$ cat config.mk
export PLATFORM = ihp-sg13g2
export DESIGN_NAME = mem_arbiter
export DESIGN_NICKNAME = d
export VERILOG_FILES = /design/src/rtl/caches_types_pkg.sv /design/src/rtl/arb_select.sv /design/src/rtl/mem_arbiter.sv
export SDC_FILE = /design/constraint.sdc
export NUM_CORES = 1
export LEC_CHECK = 0
export ABC_AREA = 1
export BUFFER_PORTS_ARGS = -buffer_cell sg13g2_buf_4
export CAP_MARGIN = 15
export CORE_UTILIZATION = 38
export DETAILED_ROUTE_END_ITERATION = 8
export PLACE_DENSITY = 0.85
export SLEW_MARGIN = 20
export SYNTH_ARGS = -nofsm -noshare
export SYNTH_HDL_FRONTEND = slang
export SYNTH_SLANG_ARGS = --single-unit
$ cat constraint.sdc
create_clock -name CLK -period 2.5 [get_ports CLK]
set_clock_uncertainty 0.15 [all_clocks]
set_input_delay 0.75 -clock CLK [delete_from_list [all_inputs] [get_ports CLK]]
set_output_delay 0.75 -clock CLK [all_outputs]
set_load 0.05 [all_outputs]
$ cat src/rtl/caches_types_pkg.sv
// Shared types for the cache/RAM side of the dual-core system.
// Holds the memory arbiter's state encoding, grant record and timeout defaults.
package caches_types_pkg;

  typedef enum logic [1:0] {
    ARB_IDLE    = 2'b00,
    ARB_ACCESS  = 2'b01,
    ARB_RELEASE = 2'b10
  } arb_state_t;

  typedef struct packed {
    logic core;
    logic is_dcache;
  } arb_owner_t;

  parameter int ARB_TIMEOUT = 64;
  localparam int ARB_CNT_W  = 7;

  // Counter increment that sticks at all-ones instead of wrapping.
  function automatic logic [ARB_CNT_W-1:0] sat_inc(input logic [ARB_CNT_W-1:0] v);
    if (v == {ARB_CNT_W{1'b1}}) begin
      sat_inc = v;
    end else begin
      sat_inc = v + ARB_CNT_W'(1);
    end
  endfunction

endpackage

$ cat src/rtl/arb_select.sv
// Combinational grant picker.
// Dcache beats icache; within a class the round-robin core goes first.
module arb_select
  import caches_types_pkg::*;
(
  input  logic [1:0] iren,
  input  logic [1:0] dreq,
  input  logic       rr,
  output logic       valid,
  output arb_owner_t owner
);

  // Fixed order: dcache(rr), dcache(!rr), icache(rr), icache(!rr).
  always_comb begin
    valid           = 1'b1;
    owner.core      = 1'b0;
    owner.is_dcache = 1'b0;
    if (dreq[rr]) begin
      owner.core      = rr;
      owner.is_dcache = 1'b1;
    end else if (dreq[~rr]) begin
      owner.core      = ~rr;
      owner.is_dcache = 1'b1;
    end else if (iren[rr]) begin
      owner.core      = rr;
      owner.is_dcache = 1'b0;
    end else if (iren[~rr]) begin
      owner.core      = ~rr;
      owner.is_dcache = 1'b0;
    end else begin
      valid = 1'b0;
    end
  end

endmodule

$ cat src/rtl/mem_arbiter.sv
// Shares the single RAM port between both cores' icache and dcache.
// One transaction at a time: IDLE picks, ACCESS runs it, RELEASE gives the cache a quiet cycle.
module mem_arbiter
  import caches_types_pkg::*;
#(
  parameter int NCORES  = 2,
  parameter int TIMEOUT = ARB_TIMEOUT
) (
  input  logic                     CLK,
  input  logic                     nRST,
  input  logic [NCORES-1:0]        iREN,
  input  logic [NCORES-1:0][31:0]  iaddr,
  output logic [NCORES-1:0][31:0]  iload,
  output logic [NCORES-1:0]        iwait,
  input  logic [NCORES-1:0]        dREN,
  input  logic [NCORES-1:0]        dWEN,
  input  logic [NCORES-1:0][31:0]  daddr,
  input  logic [NCORES-1:0][31:0]  dstore,
  output logic [NCORES-1:0][31:0]  dload,
  output logic [NCORES-1:0]        dwait,
  output logic                     ramREN,
  output logic                     ramWEN,
  output logic [31:0]              ramaddr,
  output logic [31:0]              ramstore,
  input  logic [31:0]              ramload,
  input  logic                     ram_ready,
  output logic                     timeout,
  output logic [1:0]               owner
);

  localparam logic [ARB_CNT_W-1:0] CNT_LAST = ARB_CNT_W'(TIMEOUT - 1);

  arb_state_t             state_r;
  logic                   rr_r;
  arb_owner_t             owner_r;
  logic [ARB_CNT_W-1:0]   counter_r;
  logic                   timeout_r;

  logic                   sel_valid_s;
  arb_owner_t             sel_owner_s;
  logic [NCORES-1:0]      dreq_s;
  logic                   in_access_s;
  logic                   own_req_s;
  logic                   done_s;
  logic                   abort_s;
  logic                   expire_s;

  assign dreq_s = dREN | dWEN;

  arb_select u_select (
    .iren  (iREN),
    .dreq  (dreq_s),
    .rr    (rr_r),
    .valid (sel_valid_s),
    .owner (sel_owner_s)
  );

  // Owner's live request and the three ways an access can end.
  always_comb begin
    in_access_s = (state_r == ARB_ACCESS);
    if (owner_r.is_dcache) begin
      own_req_s = dreq_s[owner_r.core];
    end else begin
      own_req_s = iREN[owner_r.core];
    end
    done_s   = in_access_s & own_req_s & ram_ready;
    abort_s  = in_access_s & ~own_req_s;
    expire_s = in_access_s & own_req_s & ~ram_ready & (counter_r == CNT_LAST);
  end

  // RAM command mux; a write wins when a dcache raises both enables.
  always_comb begin
    ramREN   = 1'b0;
    ramWEN   = 1'b0;
    ramaddr  = 32'h0000_0000;
    ramstore = 32'h0000_0000;
    if (in_access_s && own_req_s) begin
      if (owner_r.is_dcache) begin
        ramaddr  = daddr[owner_r.core];
        ramstore = dstore[owner_r.core];
        ramWEN   = dWEN[owner_r.core];
        ramREN   = dREN[owner_r.core] & ~dWEN[owner_r.core];
      end else begin
        ramaddr  = iaddr[owner_r.core];
        ramREN   = 1'b1;
      end
    end else begin
      ramREN = 1'b0;
    end
  end

  // Completion is combinational so the owner's wait drops in the ram_ready cycle.
  always_comb begin
    iwait = {NCORES{1'b1}};
    dwait = {NCORES{1'b1}};
    iload = '0;
    dload = '0;
    if (done_s) begin
      if (owner_r.is_dcache) begin
        dwait[owner_r.core] = 1'b0;
        dload[owner_r.core] = ramload;
      end else begin
        iwait[owner_r.core] = 1'b0;
        iload[owner_r.core] = ramload;
      end
    end else begin
      iwait = {NCORES{1'b1}};
    end
  end

  // Arbitration FSM, round-robin pointer, access watchdog and timeout pulse.
  always_ff @(posedge CLK) begin
    if (!nRST) begin
      state_r   <= ARB_IDLE;
      rr_r      <= 1'b0;
      owner_r   <= '0;
      counter_r <= '0;
      timeout_r <= 1'b0;
    end else begin
      timeout_r <= 1'b0;
      case (state_r)
        ARB_IDLE: begin
          if (sel_valid_s) begin
            owner_r   <= sel_owner_s;
            counter_r <= '0;
            state_r   <= ARB_ACCESS;
          end else begin
            state_r   <= ARB_IDLE;
          end
        end
        ARB_ACCESS: begin
          if (done_s) begin
            rr_r    <= ~owner_r.core;
            state_r <= ARB_RELEASE;
          end else if (abort_s) begin
            state_r <= ARB_RELEASE;
          end else if (expire_s) begin
            // Pulse is registered, so it shows during the RELEASE cycle.
            rr_r      <= ~owner_r.core;
            timeout_r <= 1'b1;
            state_r   <= ARB_RELEASE;
          end else begin
            counter_r <= sat_inc(counter_r);
          end
        end
        ARB_RELEASE: begin
          state_r <= ARB_IDLE;
        end
        default: begin
          state_r <= ARB_IDLE;
        end
      endcase
    end
  end

  assign owner   = owner_r;
  assign timeout = timeout_r;

endmodule

==> results.txt, run 1 <==
The run stopped with a tool error. The flow halted during 4_1_cts. The first error in the log reads "[ERROR DPL-0038] Utilization greater than 100%, impossible to legalize".

The number of input and output port buffers inserted works out to 433. In this run, synthesis produced a sequential element count of 13. The congestion estimate from routability-driven global placement came to 0.728. For the I/O pin count, the log shows 434. The most frequently used flop master after synthesis is sg13g2_dfrbpq_1. Post-CTS timing repair inserted 24 buffers for setup. Counting the buffers created by CTS gives 3. The worst-case clock buffer depth came out at 2. The clock tree root buffer cell was sg13g2_buf_4.

The fraction of the yosys area taken by sequential cells was 0.110. The pre-CTS worst setup slack was -219 ps. CTS saw 13 sinks. For the Yosys warning count, the log shows 1. The floorplan has 32 rows. The die height is 159 µm. For the post-synthesis instance total, the log shows 652.

Each instance of the synthesized netlist takes up on average 8.91 µm². The biggest area contributor in the post-synthesis netlist is sg13g2_nor2_1. In this run the horizontal extent of the chip is 159 µm.

The share of the synthesized area in the top cell type came out at 0.172. The logs give 22 for the number of distinct library cell variants in the gate-level netlist after synthesis and 5810 µm² for the combined area of all synthesized cells. The starting density of the core came out at 0.389. The total half-perimeter wirelength after legalization and detailed placement was 31,400 µm. The number of cells upsized or downsized after cts is 327, and the cell area reported after detailed placement is 13,200 µm².

After clock tree synthesis, the flow added hold-fix buffers numbering 0. The count of H-tree levels built during CTS came out at 1. By area the synthesized netlist is led by sg13g2_nor2_1, sg13g2_a21oi_1, sg13g2_dfrbpq_1.
## cells in the mapped netlist (2+ instances only)
cell / count
sg13g2_inv_1: 81
sg13g2_nand4_1: 2
sg13g2_dfrbpq_1: 13
sg13g2_inv_4: 2
sg13g2_nand2_2: 2
sg13g2_nor2_2: 12
sg13g2_o21ai_1: 37
sg13g2_nor2_1: 138
sg13g2_nand3_1: 41
sg13g2_buf_2: 7
sg13g2_buf_1: 32
sg13g2_buf_4: 13
sg13g2_a21oi_1: 108
sg13g2_nand2_1: 87
sg13g2_nand2b_1: 70
## logic make-up after synthesis
kind of cell           count (synthesis)  share of synthesized area
AO/OA/AOI/OAI                        147                      0.231
buffers and inverters                136                      0.167
flip-flops                            13                      0.110
other                                  1                    0.00125
AND/OR/NAND/NOR                      355                      0.491
## per-stage QoR
step / setup TNS (ps) / cells
detailed placement: -26530 / 1146
global placement: -21720 / 1145
floorplan: -9260 / 664
==> inputs of run 2 (changes only) <==
Settings changed: CORE_UTILIZATION 38 to 25, PLACE_DENSITY 0.85 to not set, PLACE_DENSITY_LB_ADDON set to 0.15.
==> run 2 against run 1 <==
Effect of this change:
- synthesized cell count did not move
- area after synthesis did not move
- the flow now finishes, with violations (setup timing)
==> results.txt, run 2 <==
Counting every sink on the clock net gives 13. After synthesis the netlist holds a flip-flop and latch count of 13. After detailed routing, the total wire length is 41,600 µm. The netlist uses 22 different library cells. Across the VDD grid, the largest voltage drop is 2.36 mV. The number of vias per cell was 5.55; the hold violation count in the final report was 0. The analysis attributes to net switching a power of 725 µW. The count of nets left with antenna violations once routing finished came out at 0. A synthesized cell averages 8.91 µm².

The Yosys warning count was 1; the flip-flop count of the largest register, all copies and words added was 7. The pre-antenna-repair detailed-routing pass consisted of 4 iterations. The tools report the combined area of all synthesized cells as 5810 µm². sg13g2_nor2_1 takes more of the synthesized area than any other cell.

The critical setup path kind is in -> out. After detailed placement, the design holds a cell count of 1,140. The max-fanout violation count is 0.

The final layout contains 1,401 nets. The startpoint identified for the worst hold timing path is counter_r[3]. For the clock power share, the log shows 0.080.

Relative to the synthesized area, the layout overhead comes to 189%. For this design the ratio of total power to cell area is 104 nW/µm². The flow ran to the end, but the final reports show violations.

The count of inserted tapcells was 0; the final antenna diode count was 0. In this run the static leakage power is 0.641 µW. The most frequent standard cell in the layout excluding fill and tap cells was sg13g2_buf_4.

The share of total power in combinational logic is 0.740. Pin placement for this block handled 434 I/O pins. Setup violations remaining at the end of the flow were counted as 196. The worst-case clock buffer depth was 2. The internal power is 1030 µW.

The most common cell in the synthesized netlist is sg13g2_nor2_1. The first-pass GRT wire length came out at 54,000 µm. The tools report the number of buffers inserted during clock tree synthesis as 3. The normalized max-slew margin came out at 0.909. For the via count of the first global-routing pass, the log shows 6,260. The clock period minus worst slack is 2830 ps, and the pin count of the biggest net entering global routing is 9. The floorplan step defined a core boundary enclosing 22,400 µm². The die is 187 µm wide. The HPWL after detailed placement is 29,100 µm.

For hold timing, the worst endpoint is counter_r[3]. The number of pins exceeding their max-slew limit in the final report was 0. The clock tree root buffer cell is sg13g2_buf_8. The worst path setup slack after routing was -332 ps; the post-synthesis instance total was 652. Global routing finished with a remaining overflow of 0. The checks that failed: setup timing. The logs give 0.641 for the final weighted congestion of routability-driven global placement and 0.353 GHz for the maximum operating frequency. The count of placed standard cells in the final layout, fillers left out is 1,167.

TritonCTS built the clock tree. Counting instances in the post-synthesis netlist gives the leading cell types as sg13g2_nor2_1, sg13g2_a21oi_1, sg13g2_nand2_1. The layout cell share with drive strength beyond 1 was 0.603; the die height was 187 µm. The pin slew with the least headroom to its limit was 227 ps; the switching fraction of total power was 0.413.

The clock reaches the later pin of the worst-skew pair after 130 ps. In the layout the commonest cells are sg13g2_buf_4, sg13g2_buf_8, sg13g2_nor2_2, sg13g2_nand2_1, sg13g2_inv_1. The tools report the register-to-register setup slack as 400 ps.

OpenSTA, run right after detailed placement, puts the worst setup slack at -211 ps. The first routing iteration left 490 violations. The number of antenna violations at the first check in global routing is 0, and the number of vias after detailed routing is 6,476.

The number of hold buffers added after CTS was 0. The data arrival at the endpoint of the critical path was 1930 ps. In the post-synthesis netlist, the biggest area contributors are sg13g2_nor2_1, sg13g2_a21oi_1, sg13g2_dfrbpq_1. After detailed routing, the average wire length per cell comes to 35.6 µm.

Filler cell count: 887. The hold path depth was 2. STA classifies the critical path startpoint as an input port.

The period utilization came out at 1.13. The starting density of the core came out at 0.259. Setup repair after global routing could not meet its margin everywhere. For the worst flop-to-flop path, the logic depth is 17. The die covers 35,100 µm². The maximum fanout count along the critical path works out to 8. The most frequently used flop master after synthesis is sg13g2_dfrbpq_1. The tools report the critical path capture point type as a primary output. The worst register-to-register path begins at owner[1]. The logs give 0.139 for the global-route usage over all layers and 39 for the total number of placement rows.

The run gives 0 as the max capacitance violation total. The register with the most flip-flops in the final layout is counter_r. The tools report the data required time at the worst endpoint as 1600 ps. The fraction of the yosys area taken by sequential cells is 0.110, and the number of input and output port buffers inserted is 433.

In this run the worst hold path is classified as reg -> reg. The run gives 0 as the final routed DRC violation total. The count of H-tree levels built during CTS was 1; the CTS clock-pin slew for the worst setup and hold paths was 30 ps. The endpoint identified for the worst register-to-register timing path is counter_r[2].

The share of the synthesized area in the top cell type came out at 0.172. The part of the total power dissipated in sequential elements is 0.180.
-- run 2: cell counts after synthesis --
No cell type changed its count.
-- run 2: cells by family (layout without fill, tap and decap cells) --
family	count (synthesis)	in the layout	synth area share
simple gates	355	355	0.491
compound gates	147	147	0.231
buf+inv	136	639	0.167
flops	13	13	0.110
other cells	1	13	0.00125
-- run 2: how the worst max path moves through the flow --
stage,depth (start not counted),endpoint,start,slack [ps]
finish,13,dload[22],dWEN[0],-330
global route,13,dload[22],dWEN[0],-400
CTS,13,dload[53],dWEN[0],-160
detailed placement,13,dload[53],dWEN[0],-210
global placement,13,dload[51],dWEN[0],-190
floorplan,9,iload[34],dWEN[0],-140
-- run 2: layout make-up --
cell class                      instances  area, µm²  share of cell area
Inverter                               83        481              0.0286
Tie cell                               13       94.3             0.00561
Clock buffer                            3       70.8             0.00421
Multi-Input combinational cell        502       5000               0.297
Sequential cell                        13        637              0.0379
Timing Repair Buffer                  552      10500               0.626
Clock inverter                          1       5.44            0.000324
-- run 2: what timing repair did --
item,4_1_cts,5_1_grt
resized for setup,316,77
setup buffers,18,14
pin swaps,8,6
setup endpoints to repair,195,198
-- run 2: metal layers --
metal / track usage / part of all wire / routed length [µm] / up-vias
Metal5: 0 / 0 / 0 / -
Metal4: 0.0107 / 0.051 / 2120 / 0
Metal3: 0.222 / 0.44 / 18300 / 261
Metal2: 0.337 / 0.51 / 21200 / 3139
Metal1: - / - / - / 3076
-- run 2: per-stage QoR --
step / hold WS [ps] / area (µm²) / power (µW) / setup TNS [ps] / utilization
2_1_floorplan: 112 / 6470 / 846 / -9260 / -
3_3_place_gp: 124 / 13100 / 1300 / -26240 / 0.585
3_5_place_dp: 125 / 13100 / 1300 / -26920 / 0.585
4_1_cts: 132 / 16100 / 1620 / -22340 / 0.716
5_1_grt: 163 / 16800 / 1830 / -58120 / 0.750
6_report: 148 / 16800 / 1750 / -41510 / 0.750
-- run 2: power by group through the flow --
stage / logic, µW / clock network (µW) / registers, µW
after CTS: 1170 / 141 / 314
after global routing: 1360 / 146 / 317
after global placement: 983 / 0 / 316
final: 1300 / 140 / 316
after detailed placement: 986 / 0 / 316
after floorplan: 527 / 0 / 319
-- run 2: critical path, cell delays in order --
cell            delay, ps
sg13g2_buf_16          50
sg13g2_inv_8           20
sg13g2_o21ai_1        130
sg13g2_nor2_2          60
sg13g2_nor2_2          70
sg13g2_buf_2          100
sg13g2_inv_4           30
sg13g2_nor2_2          70
sg13g2_nand3_1        130
sg13g2_buf_8          140
sg13g2_buf_16         100
sg13g2_nor2_2         120
sg13g2_buf_8          140
No activity file was read; power rests on OpenSTA's default activity.
==> inputs of run 3 (changes only) <==
Settings changed: ABC_AREA 1 to not set.
==> run 3 against run 2 <==
Effect of this change:
- the flow still finishes with violations (setup timing)
- critical path depth is 4 lower
- via count is 23% lower
- area after synthesis is 5.9% lower
- fmax is 10% higher
- critical path type unchanged
==> results.txt, run 3 <==
The flow ran to the end, but the final reports show violations. For the fraction of the yosys area taken by sequential cells, the log shows 0.116. The library cell used most frequently in the layout, excluding fill and tap cells, is sg13g2_buf_4. The worst path setup slack after routing came out at -73.5 ps. In this run the horizontal extent of the chip is 183 µm. The slowest stage of the critical path is the sg13g2_buf_8 cell. Share of the synthesized area in the top cell type: 0.275. The CTS clock-pin slew for the worst setup and hold paths came out at 30 ps.

Setup violations remaining at the end of the flow were counted as 95. For the worst-skew pair, the clock arrives at the later sink with an insertion delay of 130 ps. The first-pass iteration count of the detailed router came out at 6. The core utilization of the finished layout is 0.681, and the remaining antenna violation count after routing is 0. The final reports fail on setup timing.

The logic depth of the worst setup path including buffers was 9; the total detailed-routing wirelength was 34,600 µm. The cell family contributing the most delay on the critical path is buffers and inverters. At the pin with the least slew margin, the transition time is 276 ps.

The number of different library cells used by synthesis comes to 30. TritonCTS built the clock tree. The count of H-tree levels built during CTS is 1, and the period utilization is 1.03. For the combined area of all synthesized cells, the log shows 5470 µm².

The worst setup path is of the in -> out kind. The maximum fanout count along the critical path was 7. The number of buffers and inverters on the critical path is 5.

The Yosys warning count is 1. The capture endpoint of the worst hold path was counter_r[6]. The starting DRC count in detailed routing was 369. For the max-fanout violation count, the log shows 0. The hold path depth came out at 1. The critical path's most frequent cell is sg13g2_buf_8. The die height works out to 183 µm.

Power comes to 1460 µW. The number of pins exceeding their max-slew limit in the final report came out at 0. The tools report the startpoint of the worst-slack reg-to-reg timing path as owner[1]. For the Metal4 wirelength from detailed routing, the log shows 1090 µm. The total number of placement rows is 38, and the signed area change from the synthesized netlist to the final layout is 164%. The area of the die was 33,500 µm²; the final weighted congestion of routability-driven global placement was 0.704. The endpoint of the worst register-to-register path was rr_r.

The run gives 434 as the post-synthesis instance total. For this run, the post-layout net count is 1,167. Clock period minus worst slack: 2570 ps. The register-to-register setup slack is 880 ps. The most frequently used flop master after synthesis is sg13g2_dfrbpq_1. Entering global routing, the biggest net connects 9 pins. The HPWL after detailed placement is 29,300 µm. The data required time at the worst endpoint is 1600 ps. The layout cell share with drive strength beyond 1 is 0.599, and the number of buffers inserted during clock tree synthesis is 3.

In this design, the stage delay of the slowest critical-path cell is 150 ps. The depth of the worst register-to-register path is 8. STA classifies the critical path startpoint as an input port. Walking the worst path, the cells encountered are buf_16 -> mux2_1 -> o21ai_1 -> buf_1 -> nor4_2 -> buf_8 -> buf_8 -> and2_2 -> buf_8. For this run, design rule violations remaining after detail routing come to 0. The global-route usage over all layers was 0.127.

In the layout the commonest cells are sg13g2_buf_4, sg13g2_buf_8, sg13g2_and2_1, sg13g2_a21oi_1, sg13g2_buf_1. The startpoint identified for the worst hold timing path is counter_r[6]. The total power density per cell area is 101 nW/µm², and the residual overflow from global routing is 0. The number of flip-flops and latches in the synthesized netlist works out to 13. The starting density of the core was 0.258; the routed length on Metal3 was 16,500 µm.

The analysis attributes to cell leakage a power of 0.656 µW. For this block, wires on Metal2 add up to 17,000 µm. Yosys instantiated no cell more often than sg13g2_and2_1. The register bank with the most flops was counter_r. The repair_antennas step left the layout with diodes totalling 0. The max capacitance violation total was 0. Number of vias after detailed routing: 4,983. Clock tree synthesis selected as its root buffer the cell sg13g2_buf_8. The number of antenna violations at the first check in global routing is 0, and the I/O pin count is 434. Path category of the worst min-delay check: reg -> reg.

The normalized max-slew margin came out at 0.890. The post-synthesis average cell area is 12.6 µm², and the maximum operating frequency is 0.389 GHz. The routed wire length per instance was 37.1 µm. The register with the most flip-flops in the layout has 7 of them. The worst-case IR drop observed on VDD is 2.85 mV. Clock sink count: 13. In the post-synthesis netlist, the biggest area contributors are sg13g2_and2_1, sg13g2_mux4_1, sg13g2_dfrbpq_1. The critical path capture point type was a primary output.

The via count of the first global-routing pass is 5,097, and the area of the core is 21,200 µm². The first global-routing pass estimated 45,500 µm of wire. The biggest area contributor in the post-synthesis netlist is sg13g2_and2_1.

Setup repair after global routing could not meet its margin everywhere. The run gives 0 as the count of inserted tapcells. The commonest cells after synthesis are sg13g2_and2_1, sg13g2_a21oi_1, sg13g2_nor2_1.

The tools report the hold violation count in the final report as 0. STA puts the critical path data arrival time at 1670 ps. Port buffering added 433 buffers. The number of vias per cell is 5.34.

The clock passes through at most 2 buffers.
run 3: layer usage:
| metal | share of wire | global-route usage | vias to the layer above |
|---|---|---|---|
| Metal1 | - | - | 2491 |
| Metal2 | 0.49 | 0.297 | 2357 |
| Metal3 | 0.48 | 0.216 | 133 |
| Metal4 | 0.031 | 0.00215 | 2 |
| Metal5 | 0.000058 | 0 | - |
run 3: report_power, final:
group,internal (µW),switching [µW],total (µW)
sequential,292,7.03,299
combinational,574,448,1020
clock,89.8,51.6,142
total,956,507,1460
run 3: kinds of logic (layout without fill, tap and decap cells):
| group | count (synthesis) | count (layout) | share of synthesized area |
|---|---|---|---|
| AOI/OAI and AO/OA | 56 | 56 | 0.0969 |
| buffers and inverters | 54 | 541 | 0.0969 |
| DFF | 13 | 13 | 0.116 |
| muxes | 35 | 35 | 0.233 |
| other | 1 | 13 | 0.00133 |
| and+or+nand+nor | 275 | 275 | 0.456 |
run 3: area by class of cell:
cell class	instances	area, µm²
tie cells	13	94.3
clock buffers	3	70.8
flip-flops and latches	13	637
fillers	969	6750
clock inverters	1	5.44
multi-input cells	366	4470
inverters	12	78.0
repair buffers	525	9060
run 3: worst max path at each step:
stage / to / startpoint
floorplan: iload[23] / iREN[0]
global route: iload[17] / iREN[0]
detailed placement: ramaddr[3] / iREN[0]
global placement: ramaddr[3] / iREN[0]
finish: iload[17] / iREN[0]
CTS: ramaddr[3] / iREN[0]
run 3: timing repair:
item,CTS,global route
setup endpoints to repair,125,174
hold buffers,0,0
pin swaps,48,36
setup buffers,3,5
gates resized for setup,108,129
run 3: worst reg2reg max path, stage by stage, from the launching register on:
cell,delay [ps]
sg13g2_dfrbpq_1,290
sg13g2_mux2_1,160
sg13g2_o21ai_1,110
sg13g2_buf_1,110
sg13g2_nor2b_2,110
sg13g2_buf_8,120
sg13g2_buf_1,130
sg13g2_nor2b_1,150
sg13g2_mux2_1,180
run 3: per-stage QoR:
stage,instance area [µm²],hold slack (ps),std cells,setup TNS (ps),setup slack (ps)
floorplan,5590,113,446,-223,-24.7
finish,14400,141,933,-3870,-73.5
global route,14400,156,933,-11600,-133
global placement,12300,132,921,-5330,-102
CTS,13400,145,928,-4400,-69.8
detailed placement,12300,135,921,-6930,-96.5
==> inputs of run 4 (changes only) <==
Settings changed: SYNTH_HIERARCHICAL set to 1.
Clock period 2.5 ns to 2.1 ns, I/O delays scaled along.
==> run 4 against run 3 <==
Effect of this change:
- the flow still finishes with violations (setup timing)
- critical endpoint is now iload[36]
- global-route usage is 0.79 points higher
- register-to-register slack lost 430 ps
- routed wire length is 6.0% higher
- flip-flop and latch count did not move
- clock-buffer cell count unchanged
- cell count rose by 1.9%
- via count grew 4.2%
- critical path type unchanged
==> results.txt, run 4 <==
The critical path starts at iREN[0]. In this run the tool buffered the top-level ports with 433 buffer cells. For the register-to-register setup slack, the log shows 450 ps.

The max capacitance violation total was 0; the flip-flop count of the largest register, all copies and words added was 7. The die height is 183 µm, and the remaining antenna violation count after routing is 0. For the finished layout, the period the worst path requires is 2370 ps. The Yosys step of the flow raised 4 warnings. Ranked by flip-flop count, first place goes to counter_r.

After synthesis the cells add up to 5480 µm². Global-route Metal2 utilization: 0.350. Clock tree root buffer cell: sg13g2_buf_8. The finished layout holds 951 standard cells, fillers aside.

I/O pin count: 434. The startpoint identified for the worst register-to-register timing path is owner[1]. By startpoint and endpoint, the worst setup path is classified as in -> out. The run gives 1 as the count of H-tree levels built during CTS. In this run the power spent charging and discharging nets is 623 µW.

The switching fraction of total power is 0.337. For the starting density of the core, the log shows 0.259. The maximum fanout count along the critical path came out at 8. The tools report the area of the die as 33,500 µm².

The flow ran to the end, but the final reports show violations. The hold violation count in the final report was 0. After clock tree synthesis, the clock-pin slew on the worst setup and hold paths is 30 ps. The signed area change from the synthesized netlist to the final layout is 187%.

Mux share of post-synthesis cell area: 0.233. The library cell used most frequently in the layout, excluding fill and tap cells, is sg13g2_buf_4. The analysis attributes to cell leakage a power of 0.634 µW.

Routability-driven placement finished with a final weighted congestion of 0.627. The starting DRC count in detailed routing came out at 382. The largest total area in the synthesized netlist belongs to sg13g2_and2_1. Counting the fill cells in the layout gives 828.

For the total detailed-routing wirelength, the log shows 36,700 µm. The xor-xnor portion of the synthesized cell area came out at 0. In this run the most used layer during global routing was Metal2.

Counting along the longest clock path gives a buffer depth of 2. Counting the buffers created by CTS gives 3. The share of the synthesized area in the top cell type was 0.340. The floorplan has 38 rows. The post-synthesis average cell area was 12.5 µm². The run gives 130 ps as the clock latency reported for the late side of the worst-skew pair. The fraction of the yosys area taken by sequential cells was 0.116. The pre-CTS worst setup slack is -439 ps. For this run, the leading register cell type out of synthesis is sg13g2_dfrbpq_1.

By area, the combinational part of the netlist is dominated by simple AND/OR/NAND/NOR gates. In the final design database the tool counted 1,185 nets. Data on the critical path arrives at its endpoint at 1590 ps. For this floorplan the total number of well-tap instances is 0.

For the pin with the worst max-slew slack, the measured transition is 235 ps. The element type at the critical path start was an input port. The first TritonRoute pass finished after 4 iterations. The share of synthesized cell area in and, or, nand and nor gates is 0.454. Global-route usage over all layers: 0.135. The run gives 0 as the final antenna diode count. The global-route track usage on Metal4 is 0.00496. TritonCTS built the clock tree.

The final routed DRC violation total was 0. The part of the total power dissipated in sequential elements is 0.194. After detailed placement, the design holds a cell count of 922. The data required time at the worst endpoint came out at 1320 ps. The clock power share was 0.090; the clock sink count was 13. The die is 183 µm wide.

STA classifies the critical path endpoint as a primary output. After synthesis the netlist holds a flip-flop and latch count of 13. Synthesis produced 439 cells. The internal portion of the total power is 1220 µW.

The endpoint of the worst register-to-register path was counter_r[4]. The tools report the number of antenna violations at the first check in global routing as 0. Setup violations remaining at the end of the flow were counted as 176. Across the VDD grid, the largest voltage drop is 2.04 mV. Entering global routing, the biggest net connects 9 pins. The fraction of the mapped netlist area in compound gates was 0.0917.

Sorting the synthesized cells by area gives the leading types as sg13g2_and2_1, sg13g2_mux4_1, sg13g2_dfrbpq_1. The logs give 0 for the number of hold buffers added after cts and -265 ps for the worst path setup slack after routing. Measured in cells, the most critical reg-to-reg path has a length of 13.

The tools report the end of the critical path as iload[36]. Dividing the detail-routed wire length by the instance count gives 38.6 µm. The share of total power in combinational logic was 0.716. The area of the core came out at 21,200 µm². The number of vias per cell is 5.46, and the normalized max-slew margin is 0.906. Static timing analysis puts the maximum clock frequency at 0.423 GHz.

The path class of the tightest hold or removal check is reg -> reg. For the first-pass GRT wire length, the log shows 49,100 µm. Global routing Metal3 resource utilization: 0.201.

In the layout the commonest cells are sg13g2_buf_4, sg13g2_buf_8, sg13g2_and2_2, sg13g2_and2_1, sg13g2_buf_1. The number of pins exceeding their max-slew limit in the final report is 0, and the residual overflow from global routing is 0. The number of vias after detailed routing is 5,192.

Synthesis instantiated 27 different standard cells from the library. By instance count, the leading cell after synthesis is sg13g2_and2_1. The period utilization is 1.13. The layout cell share with drive strength beyond 1 came out at 0.690.

For the via count of the first global-routing pass, the log shows 5,389. Setup repair after global routing could not meet its margin everywhere. For the max-fanout violation count, the log shows 0. By count the netlist is led by sg13g2_and2_1, sg13g2_nor2_1, sg13g2_a21oi_1. The checks that failed: setup timing. The total power density per cell area was 118 nW/µm². The wire-length estimate of the detail-placed layout is 28,200 µm.
[run 4: cell type report]
class,instances,area (µm²),share of cell area
Inverter,16,120,0.00762
Tie cell,13,94.3,0.00601
Sequential cell,13,637,0.0405
Clock inverter,1,5.44,0.000346
Multi-Input combinational cell,368,4610,0.293
Clock buffer,3,70.8,0.00450
Timing Repair Buffer,537,10200,0.648
[run 4: worst min-delay path by stage]
| stage | start | endpoint | slack (ps) | cells after the start |
|---|---|---|---|---|
| floorplan | counter_r[6] | counter_r[6] | 100 | 2 |
| global placement | counter_r[6] | counter_r[6] | 120 | 2 |
| detailed placement | counter_r[6] | counter_r[6] | 120 | 2 |
| CTS | counter_r[6] | counter_r[6] | 130 | 2 |
| global route | counter_r[6] | counter_r[6] | 150 | 2 |
| finish | counter_r[6] | counter_r[6] | 120 | 2 |
[run 4: per-layer routing]
metal   vias up  routed length [µm]
Metal5        -                  39
Metal3      139               15200
Metal2     2537               20300
Metal4        8                1240
Metal1     2508                   -
[run 4: critical path: stages]
cell and delay, ps:
sg13g2_buf_16 50, sg13g2_mux2_1 100, sg13g2_o21ai_1 100, sg13g2_nor3_2 120
sg13g2_buf_1 90, sg13g2_and2_1 100, sg13g2_buf_8 100, sg13g2_buf_8 80
sg13g2_and2_2 110, sg13g2_buf_8 90
[run 4: repair_timing]
item                                    CTS  global route
cloned                                    0             0
endpoints found under the hold margin     0             0
setup buffers                            24             9
endpoints found under the setup margin  197           206
resized for setup                       271            60
pin swaps                               104            21
[run 4: per-stage QoR]
stage	utilization	power (µW)	TNS [ps]	instance area [µm²]	hold WS (ps)
2_1_floorplan	-	915	-5180	5930	102
3_3_place_gp	0.592	1390	-28470	12500	120
3_5_place_dp	0.592	1410	-32120	12500	121
4_1_cts	0.719	1790	-20330	15200	130
5_1_grt	0.742	1920	-33100	15700	153
6_report	0.742	1850	-22650	15700	123
[run 4: power by group through the flow]
| stage | Clock [µW] | Combinational (µW) | Sequential, µW |
|---|---|---|---|
| global placement | 0 | 1030 | 362 |
| finish | 166 | 1320 | 359 |
| CTS | 172 | 1260 | 359 |
| detailed placement | 0 | 1050 | 362 |
| global route | 179 | 1380 | 360 |
| floorplan | 0 | 550 | 365 |
[run 4: cell families after synthesis]
| kind of cell | count (synthesis) |
|---|---|
| and+or+nand+nor | 279 |
| buffers and inverters | 57 |
| AOI/OAI and AO/OA | 54 |
| muxes | 35 |
| DFF | 13 |
| other | 1 |
